## src/rtl/seq_mult_ctrl.sv

```systemverilog
// Unsigned shift-and-add multiplier: one add/shift per clock for WIDTH clocks,
// then a one-cycle done pulse with the 2*WIDTH-bit product held until the next result.
module seq_mult_ctrl #(
  parameter int WIDTH = 8
) (
  input  logic               clk,
  input  logic               rst_n,
  input  logic               start,
  input  logic [WIDTH-1:0]   multiplicand,
  input  logic [WIDTH-1:0]   multiplier,
  output logic               busy,
  output logic               done,
  output logic [2*WIDTH-1:0] product
);

  localparam int CW = $clog2(WIDTH + 1);

  typedef enum logic [1:0] {IDLE, CALC, DONE} state_e;

  state_e             state_q, state_d;
  logic [WIDTH-1:0]   m_q, m_d;
  logic [WIDTH-1:0]   a_q, a_d;
  logic [WIDTH-1:0]   q_q, q_d;
  logic               c_q, c_d;
  logic [CW-1:0]      cnt_q, cnt_d;
  logic [2*WIDTH-1:0] product_q, product_d;
  logic               busy_q, busy_d;
  logic               done_q, done_d;

  logic [WIDTH:0]     sum;
  logic               last;

  assign last = (cnt_q == CW'(WIDTH - 1));

  // {C,A} + M; C is always zero here after each shift, so this is A + M with carry out.
  always_comb begin
    sum = {c_q, a_q};
    if (q_q[0]) sum = {c_q, a_q} + {1'b0, m_q};
  end

  // State register
  always_ff @(posedge clk or negedge rst_n) begin
    if (!rst_n) begin
      state_q   <= IDLE;
      m_q       <= '0;
      a_q       <= '0;
      q_q       <= '0;
      c_q       <= 1'b0;
      cnt_q     <= '0;
      product_q <= '0;
      busy_q    <= 1'b0;
      done_q    <= 1'b0;
    end else begin
      state_q   <= state_d;
      m_q       <= m_d;
      a_q       <= a_d;
      q_q       <= q_d;
      c_q       <= c_d;
      cnt_q     <= cnt_d;
      product_q <= product_d;
      busy_q    <= busy_d;
      done_q    <= done_d;
    end
  end

  // Next-state and datapath
  always_comb begin
    state_d   = state_q;
    m_d       = m_q;
    a_d       = a_q;
    q_d       = q_q;
    c_d       = c_q;
    cnt_d     = cnt_q;
    product_d = product_q;
    case (state_q)
      IDLE: begin
        if (start) begin
          m_d     = multiplicand;
          q_d     = multiplier;
          a_d     = '0;
          c_d     = 1'b0;
          cnt_d   = '0;
          state_d = CALC;
        end
      end
      CALC: begin
        // Shift {C, A_sum, Q} right: carry into A msb, A_sum lsb into Q msb.
        c_d   = 1'b0;
        a_d   = sum[WIDTH:1];
        q_d   = {sum[0], q_q[WIDTH-1:1]};
        cnt_d = cnt_q + CW'(1);
        if (last) begin
          product_d = {sum, q_q[WIDTH-1:1]};
          state_d   = DONE;
        end
      end
      DONE:    state_d = IDLE;
      default: state_d = IDLE;
    endcase
  end

  // Outputs registered from the next state so they never glitch.
  always_comb begin
    busy_d = (state_d != IDLE);
    done_d = (state_d == DONE);
  end

  assign busy    = busy_q;
  assign done    = done_q;
  assign product = product_q;

endmodule

```

## config.mk

```make
export PLATFORM = ihp-sg13g2
export DESIGN_NAME = seq_mult_ctrl
export DESIGN_NICKNAME = d
export VERILOG_FILES = /design/src/rtl/seq_mult_ctrl.sv
export SDC_FILE = /design/constraint.sdc
export NUM_CORES = 1
export LEC_CHECK = 0
export BUFFER_PORTS_ARGS = -buffer_cell sg13g2_buf_2
export CAP_MARGIN = 15
export CORE_MARGIN = 20
export CORE_UTILIZATION = 30
export DETAILED_ROUTE_END_ITERATION = 12
export GPL_TIMING_DRIVEN = 0
export PLACE_DENSITY = 0.57
export SYNTH_ARGS = -nofsm -noshare
export SYNTH_HDL_FRONTEND = slang
export SYNTH_SLANG_ARGS = --single-unit
export TNS_END_PERCENT = 10
```

## constraint.sdc

```tcl
create_clock -name clk -period 1.4 [get_ports clk]
set_input_delay 0.14 -clock clk [delete_from_list [all_inputs] [get_ports clk]]
set_output_delay 0.14 -clock clk [all_outputs]
set_load 0.01 [all_outputs]
```

======== Yosys cells after proc, flatten, opt, wreduce, memory -nomap -nowiden ========
Cells that the tools add are included.
cells by class
  bitwise logic cells ..................... 0
  multipliers ............................. 0
  add/subtract/negate cells ............... 2
  equality and inequality tests ........... 4
  magnitude comparators ................... 0
  multiplexer cells ....................... 12
  reductions and logical operators ........ 6
  divide/modulo/power cells ............... 0
  shift-type cells ........................ 0
operators with widths
  kind                                                 number
  one-hot mux 8 bit (2 select lines)                   2
  2-to-1 mux 8 bit                                     2
  adder 9 x 8 -> 9 bit                                 1
  2-to-1 mux 9 bit                                     1
  one-hot mux 4 bit (2 select lines)                   1
  AND reduction 2 bit                                  3
  adder 4 x 1 -> 4 bit, second input constant          1
  equality test 4 x 3 -> 1 bit, second input constant  1
  2-to-1 mux 2 bit                                     2
  2-to-1 mux 4 bit                                     1
  one-hot mux 2 bit (2 select lines)                   1
  nonzero test 2 bit                                   2
  equality test 2 x 1 -> 1 bit, second input constant  1
  equality test 2 bit, second input constant           1
  zero test 2 bit                                      1
  != test 2 bit, second input constant                 1
  one-hot mux 1 bit (2 select lines)                   1
  2-to-1 mux 1 bit                                     1
word-level totals
  output and inout bits ................... 18
  bits in registers ....................... 49
  memory bits (read-only) ................. 0
  latch bits .............................. 0
  logic and storage cells ................. 33
  input bits .............................. 19
  memory bits (writable) .................. 0
  memories ................................ 0

======== Logic depth before layout (Yosys ltp) ========
Gate-level depths: netlist of the first run.
  depth after elaboration ................. 4
  gate-level depth with buffers ........... 7
  mapped depth without buffers ............ 7

======== Least setup slack after synthesis of the first run ========
Ideal clock, no wire load.
  path kind ............................... flip-flop to flip-flop
  start ................................... register a_q[0]
  end ..................................... register product_q[11] (netlist: product[11])
  buffers on the path ..................... 0
  library setup time ...................... 125 ps
  required time ........................... 1275 ps
  clock period less this slack ............ 1167 ps
  data arrival time ....................... 1043 ps
  setup slack ............................. 233 ps
  cell stages (with the launch flop) ...... 7
  cells stage by stage .................... dfrbpq_1 nand3_1 a22oi_1 a22oi_1 xnor2_1 a21o_1 nand3_1
on the way
  longest elaborated chain between the ends .. 2
RTL lines
  element                   RTL line  source
  start: declaration        22        logic [WIDTH-1:0] a_q, a_d;
  start signal: assignment  46        a_q <= '0;
  start signal: assignment  56        a_q <= a_d;
  adder 9 x 8 -> 9 bit      38        if (q_q[0]) sum = {c_q, a_q} + {1'b0, m_q};
  2-to-1 mux 9 bit          38
  end signal: assignment    60        product_q <= product_d;
  end: declaration          26        logic [2*WIDTH-1:0] product_q, product_d;
No other way between the ends.
A chain may end at the register's enable or synchronous reset.

======== Worst setup path in the final report of the first run ========
  start ................................... register a_q[4]
  end ..................................... register product_q[14] (netlist: product[14])
Same word-level chain as after synthesis.

==> results of run 1 <==
-- how the worst min path moves through the flow --
stage	from	end
after floorplan	rst_n	a_q[0]
after global placement	product[7]	product[7]
after detailed placement	product[7]	product[7]
after CTS	multiplicand[1]	m_q[1]
after global routing	multiplicand[1]	m_q[1]
final	multiplicand[1]	m_q[1]
-- tightest hold or removal path: cells and delay by family --
family	cells	cell delay, ns
simple gates	1	0.03
compound gates	1	0.04
buf+inv	1	0.06
-- cell families after synthesis --
kind of cell	count (synthesis)	share of synthesized area (%)
DFF	47	51.0
AOI/OAI and AO/OA	71	16.1
and+or+nand+nor	93	17.7
xor gates and xnor gates	10	3.21
buffers and inverters	26	5.18
muxes	17	6.87
-- Yosys cell counts, drive strengths merged --
| cell | n | share of area [%] |
|---|---|---|
| nor3 | 3 | 0.76 |
| nand2 | 35 | 5.7 |
| nand3b | 4 | 1.1 |
| or2 | 1 | 0.20 |
| mux2 | 17 | 6.9 |
| xnor2 | 8 | 2.6 |
| nor4 | 4 | 0.96 |
| o21ai | 30 | 6.0 |
| and2 | 3 | 0.60 |
| nand3 | 10 | 2.0 |
| a21o | 3 | 0.84 |
| or3 | 1 | 0.28 |
| buf | 13 | 3.6 |
| a21oi | 12 | 2.5 |
| a22oi | 21 | 5.0 |
| nand2b | 5 | 1.0 |
| xor2 | 2 | 0.64 |
| nor2 | 16 | 2.6 |
| dfrbpq | 47 | 51 |
| a221oi | 5 | 1.6 |
| nor2b | 5 | 1.0 |
| nand4 | 6 | 1.4 |
| inv | 13 | 1.6 |
-- sequential cells by signal (all words and copies together), names as in the netlist --
name     cells
product     16
a_q          8
m_q          8
q_q          8
cnt_q        4
busy         1
done         1
state_q      1
-- stage by stage --
stage	total power [W]	std cells	utilization, %
after floorplan	0.00427	264	-
after global placement	0.00482	300	33.8
after detailed placement	0.00492	319	34.7
after CTS	0.00550	331	35.9
after global routing	0.00582	332	36.1
final	0.00550	332	36.1
-- area by class of cell --
type,instances,area (um2)
flip-flops and latches,47,2300
clock inverters,1,5.44
repair buffers,58,504
plain buffers,13,161
multi-input cells,191,1990
inverters,13,72.6
clock buffers,9,131
fillers,937,9170
-- per-layer routing --
metal | vias to the layer above | wire [um] | global-route usage [%] | share of wire (%)
Metal5 | - | 0 | 0 | 0
Metal1 | 1120 | - | - | -
Metal4 | 0 | 265 | 0 | 2.8
Metal3 | 45 | 4390 | 8.43 | 47
Metal2 | 982 | 4720 | 11.5 | 50
-- what timing repair did --
action,CTS,global route
endpoints found under the setup margin,4,23
setup buffers,2,1
pin swaps,1,2
hold buffers,0,0
resized for setup,2,5
-- power by group --
group | internal (W) | switching, W
Combinational | 0.000935 | 0.00110
Clock | 0.000239 | 0.000303
Sequential | 0.00264 | 0.000281
Total | 0.00381 | 0.00169
==> flow_metrics.py, run 1 <==
metrics = {
    "outcome": {
        "outcome": "finished, final reports clean",
    },
    "clocking": {
        "ctsHtreeMaxLevel": 3,
        "clk_pin_slew_ns": 0.05,
        "cts_root_buf": "buf_4",
        "cts_tree": "done",
        "insertion_delay_ns": 0.24,
        "clock_sinks": 47,
        "clockBufferDepth": 2,
        "cts_made_buffers": 9,
    },
    "pwr": {
        "p_leak_nw": 596,
        "ir_worst_vdd_v": 0.0152,
        "power_density_mw_per_mm2": 1060,
    },
    "cells_and_area": {
        "area_growth_pct": 14.5,
        "design_area_mm2": 0.00517,
        "diodes": 0,
        "layout_commonest_cell": "dfrbpq_1",
        "nets": 352,
        "layout_common_cells": "dfrbpq_1 (47), buf_2 (44), nand2_1 (34)",
        "drive_gt1_share_pct": 19.9,
    },
    "hold_path": {
        "hold_path.class": "primary input to flop",
        "whs_path_depth": 3,
    },
    "floorplanning": {
        "ios": 37,
        "num_rows": 31,
        "die_h_um": 163,
        "initial_core_util_pct": 31.5,
        "die_x_um": 163,
        "taps": 0,
        "fp.dieArea_mm2": 0.0265,
        "core_area_mm2": 0.0143,
    },
    "placed_design": {
        "placed_area_mm2": 0.00498,
        "port_buffers": 36,
        "hpwl_mm": 7.04,
        "place_ws_ns": -0.0785,
        "gp_congestion": 0.480,
    },
    "detailed_routing": {
        "wirelength_mm": 9.37,
        "route.vias.total": 2147,
        "wl_per_cell_um": 28.2,
        "drtIter0Drc": 106,
        "dr.pass1.iters": 4,
        "viasPerCell": 6.47,
        "route.detailed.drc": 0,
        "antenna_left": 0,
    },
    "setup_path": {
        "cp-startpoint": "a_q[4]",
        "reg2reg_to": "product[14]",
        "slowest_delay_ns": 0.22,
        "worstSetupEndpoint": "product[14]",
        "crit_arrival_ns": 1.43,
        "crit_family": "simple AND/OR/NAND/NOR gates",
        "crit_type": "flop to flop",
        "crit_fanout": 8,
        "crit_buf_inv": 2,
        "worst-path-stages": 8,
        "reg2reg_slack_ns": 0.08,
        "critPathLaunchType": "flop",
        "required_ns": 1.51,
        "r2r_cells": 8,
        "reg2reg_from": "a_q[4]",
        "worst_setup_path_end_kind": "flop",
        "slowest_stage": "nor4_2",
        "crit_path_frequent_cell": "buf_2",
        "path_cells": "buf_2, buf_2, nor2_2, nand3b_1, nand3_1, a21oi_1, nor4_2, o21ai_1",
    },
    "timing": {
        "rsz0062_at_grt": "true",
        "tns_ns": 0,
        "fin_skew_ns": 0.0113,
        "drv_fanout": 0,
        "finalSetupViolations": 0,
        "hold_viol_final": 0,
        "worstMarginPinSlew_ns": 0.292,
        "relSlewSlack_pct": 88.4,
        "post-route-min-period_ns": 1.32,
        "post-route-period-util_pct": 94.2,
        "drv_slew": 0,
        "fmax_ghz": 0.758,
        "hold_slack_ns": 0.0660,
        "setup_slack_ns": 0.0811,
    },
    "global_route": {
        "grt_overflow": 0,
        "grt_pass1_wl_mm": 14.3,
        "grt_max_degree": 9,
        "antenna_found_initial": 0,
        "grt_usage_pct": 4.90,
        "grt_pass1_vias": 2217,
    },
    "yosys": {
        "syn_inst": 264,
        "synth.ff_latch_count": 47,
        "synth_seq_area_share_pct": 51.0,
        "yosys_warnings": 1,
        "yosysUniqueCellTypes": 31,
        "syn-mean-instance-area_um2": 17.1,
        "syn_nets": 283,
        "netlist_area_mm2": 0.00452,
    },
    "run": {
        "drv_cap": 0,
    },
}
No activity file was read; power rests on OpenSTA's default activity.
==> run 2: changes to the inputs <==
--- a/config.mk
+++ b/config.mk
@@ -5,13 +5,14 @@
 export SDC_FILE = /design/constraint.sdc
 export NUM_CORES = 1
 export LEC_CHECK = 0
+export ABC_AREA = 1
 export BUFFER_PORTS_ARGS = -buffer_cell sg13g2_buf_2
 export CAP_MARGIN = 15
 export CORE_MARGIN = 20
 export CORE_UTILIZATION = 30
 export DETAILED_ROUTE_END_ITERATION = 12
 export GPL_TIMING_DRIVEN = 0
-export PLACE_DENSITY = 0.57
+export PLACE_DENSITY = 0.58
 export SYNTH_ARGS = -nofsm -noshare
 export SYNTH_HDL_FRONTEND = slang
 export SYNTH_SLANG_ARGS = --single-unit
==> run 2 against run 1 <==
Global-route usage down 0.45 points. Largest cell class unchanged. Fmax increased by 5.4%. Highest routed layer unchanged. Sequential share of layout area is 6.0 points higher. Clock skew down 0.0059 ns. Critical path depth is 8 higher.
==> flow_metrics.py, run 2 <==
metrics = {
    "cells_and_area": {
        "layout_common_cells": "nand2_1 (58), dfrbpq_1 (45), buf_2 (38)",
        "nets": 313,
        "area_growth_pct": 15.6,
        "largest_reg_flops": 16,
        "drive_gt1_share_pct": 23.5,
        "diodes": 0,
        "layout_commonest_cell": "nand2_1",
        "fill_cells": 815,
        "fin_util_pct": 36.4,
    },
    "timing": {
        "tns_ns": 0,
        "drv_fanout": 0,
        "post-route-min-period_ns": 1.25,
        "post-route-period-util_pct": 89.4,
        "fmax_ghz": 0.799,
        "hold_viol_final": 0,
        "rsz0062_at_grt": "true",
        "worstMarginPinSlew_ns": 0.271,
        "relSlewSlack_pct": 89.2,
        "hold_slack_ns": 0.0905,
        "drv_slew": 0,
        "finalSetupViolations": 0,
        "fin_skew_ns": 0.00535,
    },
    "floorplanning": {
        "num_rows": 29,
        "initial_core_util_pct": 31.5,
        "core_area_mm2": 0.0125,
        "die_h_um": 155,
        "die_x_um": 155,
        "fp.dieArea_mm2": 0.0239,
        "ios": 37,
        "taps": 0,
    },
    "yosys": {
        "synth_area_leaders": "dfrbpq_1 (58%), nand2_1 (11%), o21ai_1 (6.7%)",
        "synth.ff_latch_count": 47,
        "synth_top_area_cell": "dfrbpq_1",
        "yosysMostFrequentCell": "nand2_1",
        "yosys.area.top_type_share_pct": 58.3,
        "syn_inst": 228,
        "ys_top_cells_by_count": "nand2_1 (58), dfrbpq_1 (47), o21ai_1 (29)",
        "yosys_warnings": 1,
        "syn_nets": 247,
        "synth_flop_cell": "dfrbpq_1",
        "yosysUniqueCellTypes": 21,
        "syn-mean-instance-area_um2": 17.3,
        "synth_seq_area_share_pct": 58.3,
        "netlist_area_mm2": 0.00395,
    },
    "global_route": {
        "grt_max_degree": 9,
        "grt_pass1_wl_mm": 11.7,
        "grt_usage_pct": 4.45,
        "grt_pass1_vias": 1874,
        "grt_overflow": 0,
        "antenna_found_initial": 0,
    },
    "setup_path": {
        "slowest_delay_ns": 0.20,
        "required_ns": 1.52,
        "crit_family": "simple AND/OR/NAND/NOR gates",
        "worst-path-stages": 16,
        "crit_type": "flop to flop",
        "crit_buf_inv": 0,
        "crit_path_frequent_cell": "nand2_2",
        "r2r_cells": 16,
        "worst_setup_path_end_kind": "flop",
        "slowest_stage": "dfrbpq_1",
        "crit_fanout": 2,
        "critPathLaunchType": "flop",
        "crit_arrival_ns": 1.37,
        "path_cells": "nand2_2, o21ai_1, nand2_1, nand2_2, nand2_2, nand2_2, nand2_2, nand2_2, nand2_2, nand2_2, nand2_2, nand2_2, nand2_1, nand3_1, nand3_1, nand2_1",
    },
    "hold_path": {
        "whs_path_depth": 3,
        "hold_path.class": "primary input to flop",
    },
    "detailed_routing": {
        "antenna_left": 0,
        "route.vias.total": 1655,
        "wirelength_mm": 7.38,
        "viasPerCell": 5.65,
        "dr.pass1.iters": 4,
        "wl_metal4_um": 40,
        "drtIter0Drc": 56,
        "route.detailed.drc": 0,
        "drt-metal2-wl_mm": 3.69,
        "wl_per_cell_um": 25.2,
        "metal3_length_mm": 3.65,
    },
    "clocking": {
        "clockBufferDepth": 2,
        "cts_made_buffers": 9,
        "holdBufCountCts": 0,
        "clock_sinks": 47,
        "clk_pin_slew_ns": 0.05,
        "cts_root_buf": "buf_4",
        "insertion_delay_ns": 0.23,
        "cts_tree": "done",
        "ctsHtreeMaxLevel": 3,
    },
    "placed_design": {
        "gp_congestion": 0.491,
        "hpwl_mm": 5.64,
        "port_buffers": 36,
    },
    "pwr": {
        "p_leak_nw": 517,
        "ir_worst_vdd_v": 0.0124,
        "power_density_mw_per_mm2": 1140,
    },
    "run": {
        "drv_cap": 0,
    },
    "outcome": {
        "outcome": "finished, final reports clean",
    },
}
==> run 2: cell types whose count changed in the layout (fill, tap and decap cells not counted), sizes merged, moves of 4 or more <==
cell    previous run  this run
nor2              16         8
nand4              6         0
nand3b             4         0
xnor2              8         3
nand2             35        69
a22oi             21         1
buf               80        70
inv               14        19
mux2              17         8
nor4               4         0
a221oi             5         0
xor2               2         9
==> run 2: per-stage QoR <==
step	instances	area, um2	worst slack (ns)	total power [W]
floorplan	228	3950	0.256	0.00414
global placement	264	4270	0.103	0.00463
detailed placement	277	4370	-0.000959	0.00470
CTS	287	4510	0.0330	0.00524
global route	293	4560	-0.0132	0.00558
finish	293	4560	0.149	0.00522
==> run 2: tightest hold or removal path, delay by kind of cell <==
family                 cells  cell delay, ns
buffers and inverters      1            0.06
AND/OR/NAND/NOR            2            0.08
==> run 2: what timing repair did <==
action | CTS | global route
resized for setup | 1 | 5
hold endpoints to repair | 0 | 0
setup endpoints to repair | 7 | 14
setup buffers | 0 | 6
pin swaps | 0 | 4
==> run 2: final timing paths <==
kind	from	endpoint	slack (ns)
max	a_q[0]	product[14]	0.15
min	multiplier[5]	q_q[5]	0.09
max reg2reg	a_q[0]	product[14]	0.15
min reg2reg	state_q[0]	state_q[0]	0.28
max in group asynchronous	rst_n	busy	0.77
min in group asynchronous	rst_n	product[13]	0.29
==> run 2: metal layers <==
| metal | vias up | global-route usage [%] | part of all wire, % |
|---|---|---|---|
| Metal1 | 907 | - | - |
| Metal3 | 8 | 7.98 | 49 |
| Metal2 | 740 | 10.0 | 50 |
| Metal5 | - | 0 | 0 |
| Metal4 | 0 | 0 | 0.54 |
==> run 2: cell families (layout without fill, tap and decap cells) <==
kind of cell	after synthesis	after routing	synth area share (%)
muxes	8	8	3.68
buffers and inverters	24	89	3.95
and+or+nand+nor	94	94	19.4
xor gates and xnor gates	12	12	4.41
AOI/OAI and AO/OA	43	43	10.3
DFF	47	47	58.3
==> run 2: power by group <==
part | switching, W | total [W] | internal, W
logic | 0.00101 | 0.00178 | 0.000773
registers | 0.000228 | 0.00291 | 0.00268
clock network | 0.000292 | 0.000531 | 0.000239
==> run 2: layout make-up <==
cell class,count,area [um2],share of cell area [%]
clock buffers,9,131,2.86
repair buffers,55,472,10.3
plain buffers,6,54.4,1.19
multi-input cells,157,1490,32.6
inverters,18,107,2.35
clock inverters,1,5.44,0.119
flip-flops and latches,47,2310,50.5
==> run 3: changes to the inputs <==
--- a/config.mk
+++ b/config.mk
@@ -8,6 +8,7 @@
 export ABC_AREA = 1
 export BUFFER_PORTS_ARGS = -buffer_cell sg13g2_buf_2
 export CAP_MARGIN = 15
+export CORE_ASPECT_RATIO = 2
 export CORE_MARGIN = 20
 export CORE_UTILIZATION = 30
 export DETAILED_ROUTE_END_ITERATION = 12
==> run 3 against run 2 <==
Wire length is 3.8% higher. Worst hold slack better by 0.062 ns. Global-route usage is 0.28 points higher. Highest routed layer unchanged. Combinational power hardly changed. First-iteration DRC count is 27% higher. Final cell count is 0.68% lower. Largest cell class unchanged. Power is 6.1% higher.
==> flow_metrics.py, run 3 (synthesis gave the netlist of run 2 again) <==
metrics = {
    "detailed_routing": {
        "wl_per_cell_um": 26.3,
        "dr.max_layer_used": "Metal4",
        "route.vias.total": 1732,
        "antenna_left": 0,
        "viasPerCell": 5.95,
        "route.detailed.drc": 0,
        "metal3_length_mm": 3.02,
        "wirelength_mm": 7.66,
        "drt-metal2-wl_mm": 4.40,
        "drtIter0Drc": 71,
        "wl_metal4_um": 243,
        "dr.pass1.iters": 4,
    },
    "cells_and_area": {
        "fin_cells": 291,
        "fill_cells": 861,
        "drive_gt1_share_pct": 24.7,
        "seq_area_mm2": 0.00231,
        "diodes": 0,
        "layout_common_cells": "nand2_1 (56), dfrbpq_1 (45), buf_2 (39)",
        "multiInputGateArea_mm2": 0.00150,
        "area_growth_pct": 17.4,
        "layout_commonest_cell": "nand2_1",
        "nets": 311,
        "largest_reg_flops": 16,
    },
    "hold_path": {
        "min_from": "multiplier[4]",
        "hold_path.class": "primary input to flop",
    },
    "timing": {
        "relSlewSlack_pct": 88.7,
        "worstMarginPinSlew_ns": 0.284,
        "fin_skew_ns": 0.00315,
        "rsz0062_at_grt": "true",
        "drv_slew": 0,
        "drv_fanout": 0,
        "fmax_ghz": 0.781,
        "setup_slack_ns": 0.120,
        "hold_viol_final": 0,
        "tns_ns": 0,
        "post-route-min-period_ns": 1.28,
        "post-route-period-util_pct": 91.4,
        "finalSetupViolations": 0,
    },
    "global_route": {
        "antenna_found_initial": 0,
        "grt_pass1_wl_mm": 12.2,
        "grt_max_degree": 9,
        "grt_usage_pct": 4.72,
        "grt_overflow": 0,
        "grt_pass1_vias": 1846,
    },
    "clocking": {
        "clockBufferDepth": 2,
        "clock_sinks": 47,
        "insertion_delay_ns": 0.17,
        "cts_made_buffers": 9,
        "clk_pin_slew_ns": 0.03,
        "cts_tree": "done",
        "cts_root_buf": "buf_8",
        "ctsHtreeMaxLevel": 3,
    },
    "floorplanning": {
        "taps": 0,
        "die_h_um": 202,
        "num_rows": 42,
        "ios": 37,
        "initial_core_util_pct": 30.8,
        "fp.dieArea_mm2": 0.0245,
        "core_area_mm2": 0.0128,
        "die_x_um": 121,
    },
    "pwr": {
        "p_leak_nw": 527,
        "ir_worst_vdd_v": 0.00560,
        "intPower_w": 0.00392,
        "totalPowerFinal_w": 0.00554,
        "swShare_pct": 29.2,
        "power_frac_seq_pct": 52.9,
        "combPwrFrac_pct": 32.6,
        "p_clk_share_pct": 14.5,
        "power.switching_w": 0.00162,
        "power_density_mw_per_mm2": 1200,
    },
    "placed_design": {
        "hpwl_mm": 6.08,
        "dp.cells": 279,
        "port_buffers": 36,
        "place_ws_ns": -0.0438,
        "gp_congestion": 0.499,
    },
    "setup_path": {
        "reg2reg_from": "m_q[0]",
        "crit_fanout": 3,
        "path_cells": "nand2_2, o21ai_1, nand2_1, nand2_2, nand2_2, nand2_2, nand2_2, nand2_2, nand2_2, nand2_2, nand2_2, nand2_2, nand2_1, nand3_1, nand3_1, nand2_1",
        "required_ns": 1.46,
        "crit_type": "flop to flop",
        "cp-startpoint": "m_q[0]",
        "worst_setup_path_end_kind": "flop",
        "slowest_stage": "dfrbpq_2",
        "crit_path_frequent_cell": "nand2_2",
        "slowest_delay_ns": 0.20,
        "critPathLaunchType": "flop",
        "crit_arrival_ns": 1.34,
    },
    "outcome": {
        "outcome": "finished, final reports clean",
    },
    "run": {
        "drv_cap": 0,
    },
}
## run 3: metal layers
| layer | GRT usage, % | vias to the layer above |
|---|---|---|
| Metal1 | - | 907 |
| Metal2 | 13.1 | 794 |
| Metal3 | 6.43 | 31 |
| Metal4 | 0 | 0 |
| Metal5 | 0 | - |
## run 3: what timing repair did
action	4_1_cts	5_1_grt
hold buffers	0	0
resized for setup	1	7
endpoints found under the setup margin	8	13
setup buffers	1	1
pin swaps	1	1
## run 3: worst paths after layout
check                         endpoint  slack [ns]  depth (start not counted)
max                        product[14]        0.12                         16
min                             q_q[4]        0.15                          3
max reg2reg                product[14]        0.12                         16
min reg2reg                 state_q[0]        0.28                          1
max in group asynchronous       q_q[0]        0.63                          4
min in group asynchronous  product[12]        0.41                          3
## run 3: final cells by class
class	count	share of cell area, %
buffer	6	1.17
clock buffer	9	4.58
clock inverter	1	0.117
inverter	18	2.35
multi-input combinational	157	32.3
sequential	47	49.8
timing repair buffer	53	9.75
## run 3: power groups by stage
stage | sequential, W | clock (W) | combinational [W]
after floorplan | 0.00293 | 0 | 0.00122
after global placement | 0.00293 | 0 | 0.00174
after detailed placement | 0.00295 | 0 | 0.00180
after CTS | 0.00293 | 0.000820 | 0.00182
after global routing | 0.00298 | 0.000875 | 0.00205
final | 0.00293 | 0.000803 | 0.00181
## run 3: worst max-delay path, delay by kind of cell (launching register included)
kind | cells | cell delay (ns)
simple gates | 15 | 0.84
flops | 1 | 0.20
compound gates | 1 | 0.13
## run 3: through the flow
| stage | instance area (um2) | hold slack (ns) | util, % |
|---|---|---|---|
| after floorplan | 3950 | 0.237 | - |
| after global placement | 4270 | 0.270 | 33.4 |
| after detailed placement | 4380 | 0.277 | 34.2 |
| after CTS | 4610 | 0.142 | 36.0 |
| after global routing | 4630 | 0.141 | 36.2 |
| final | 4630 | 0.152 | 36.2 |
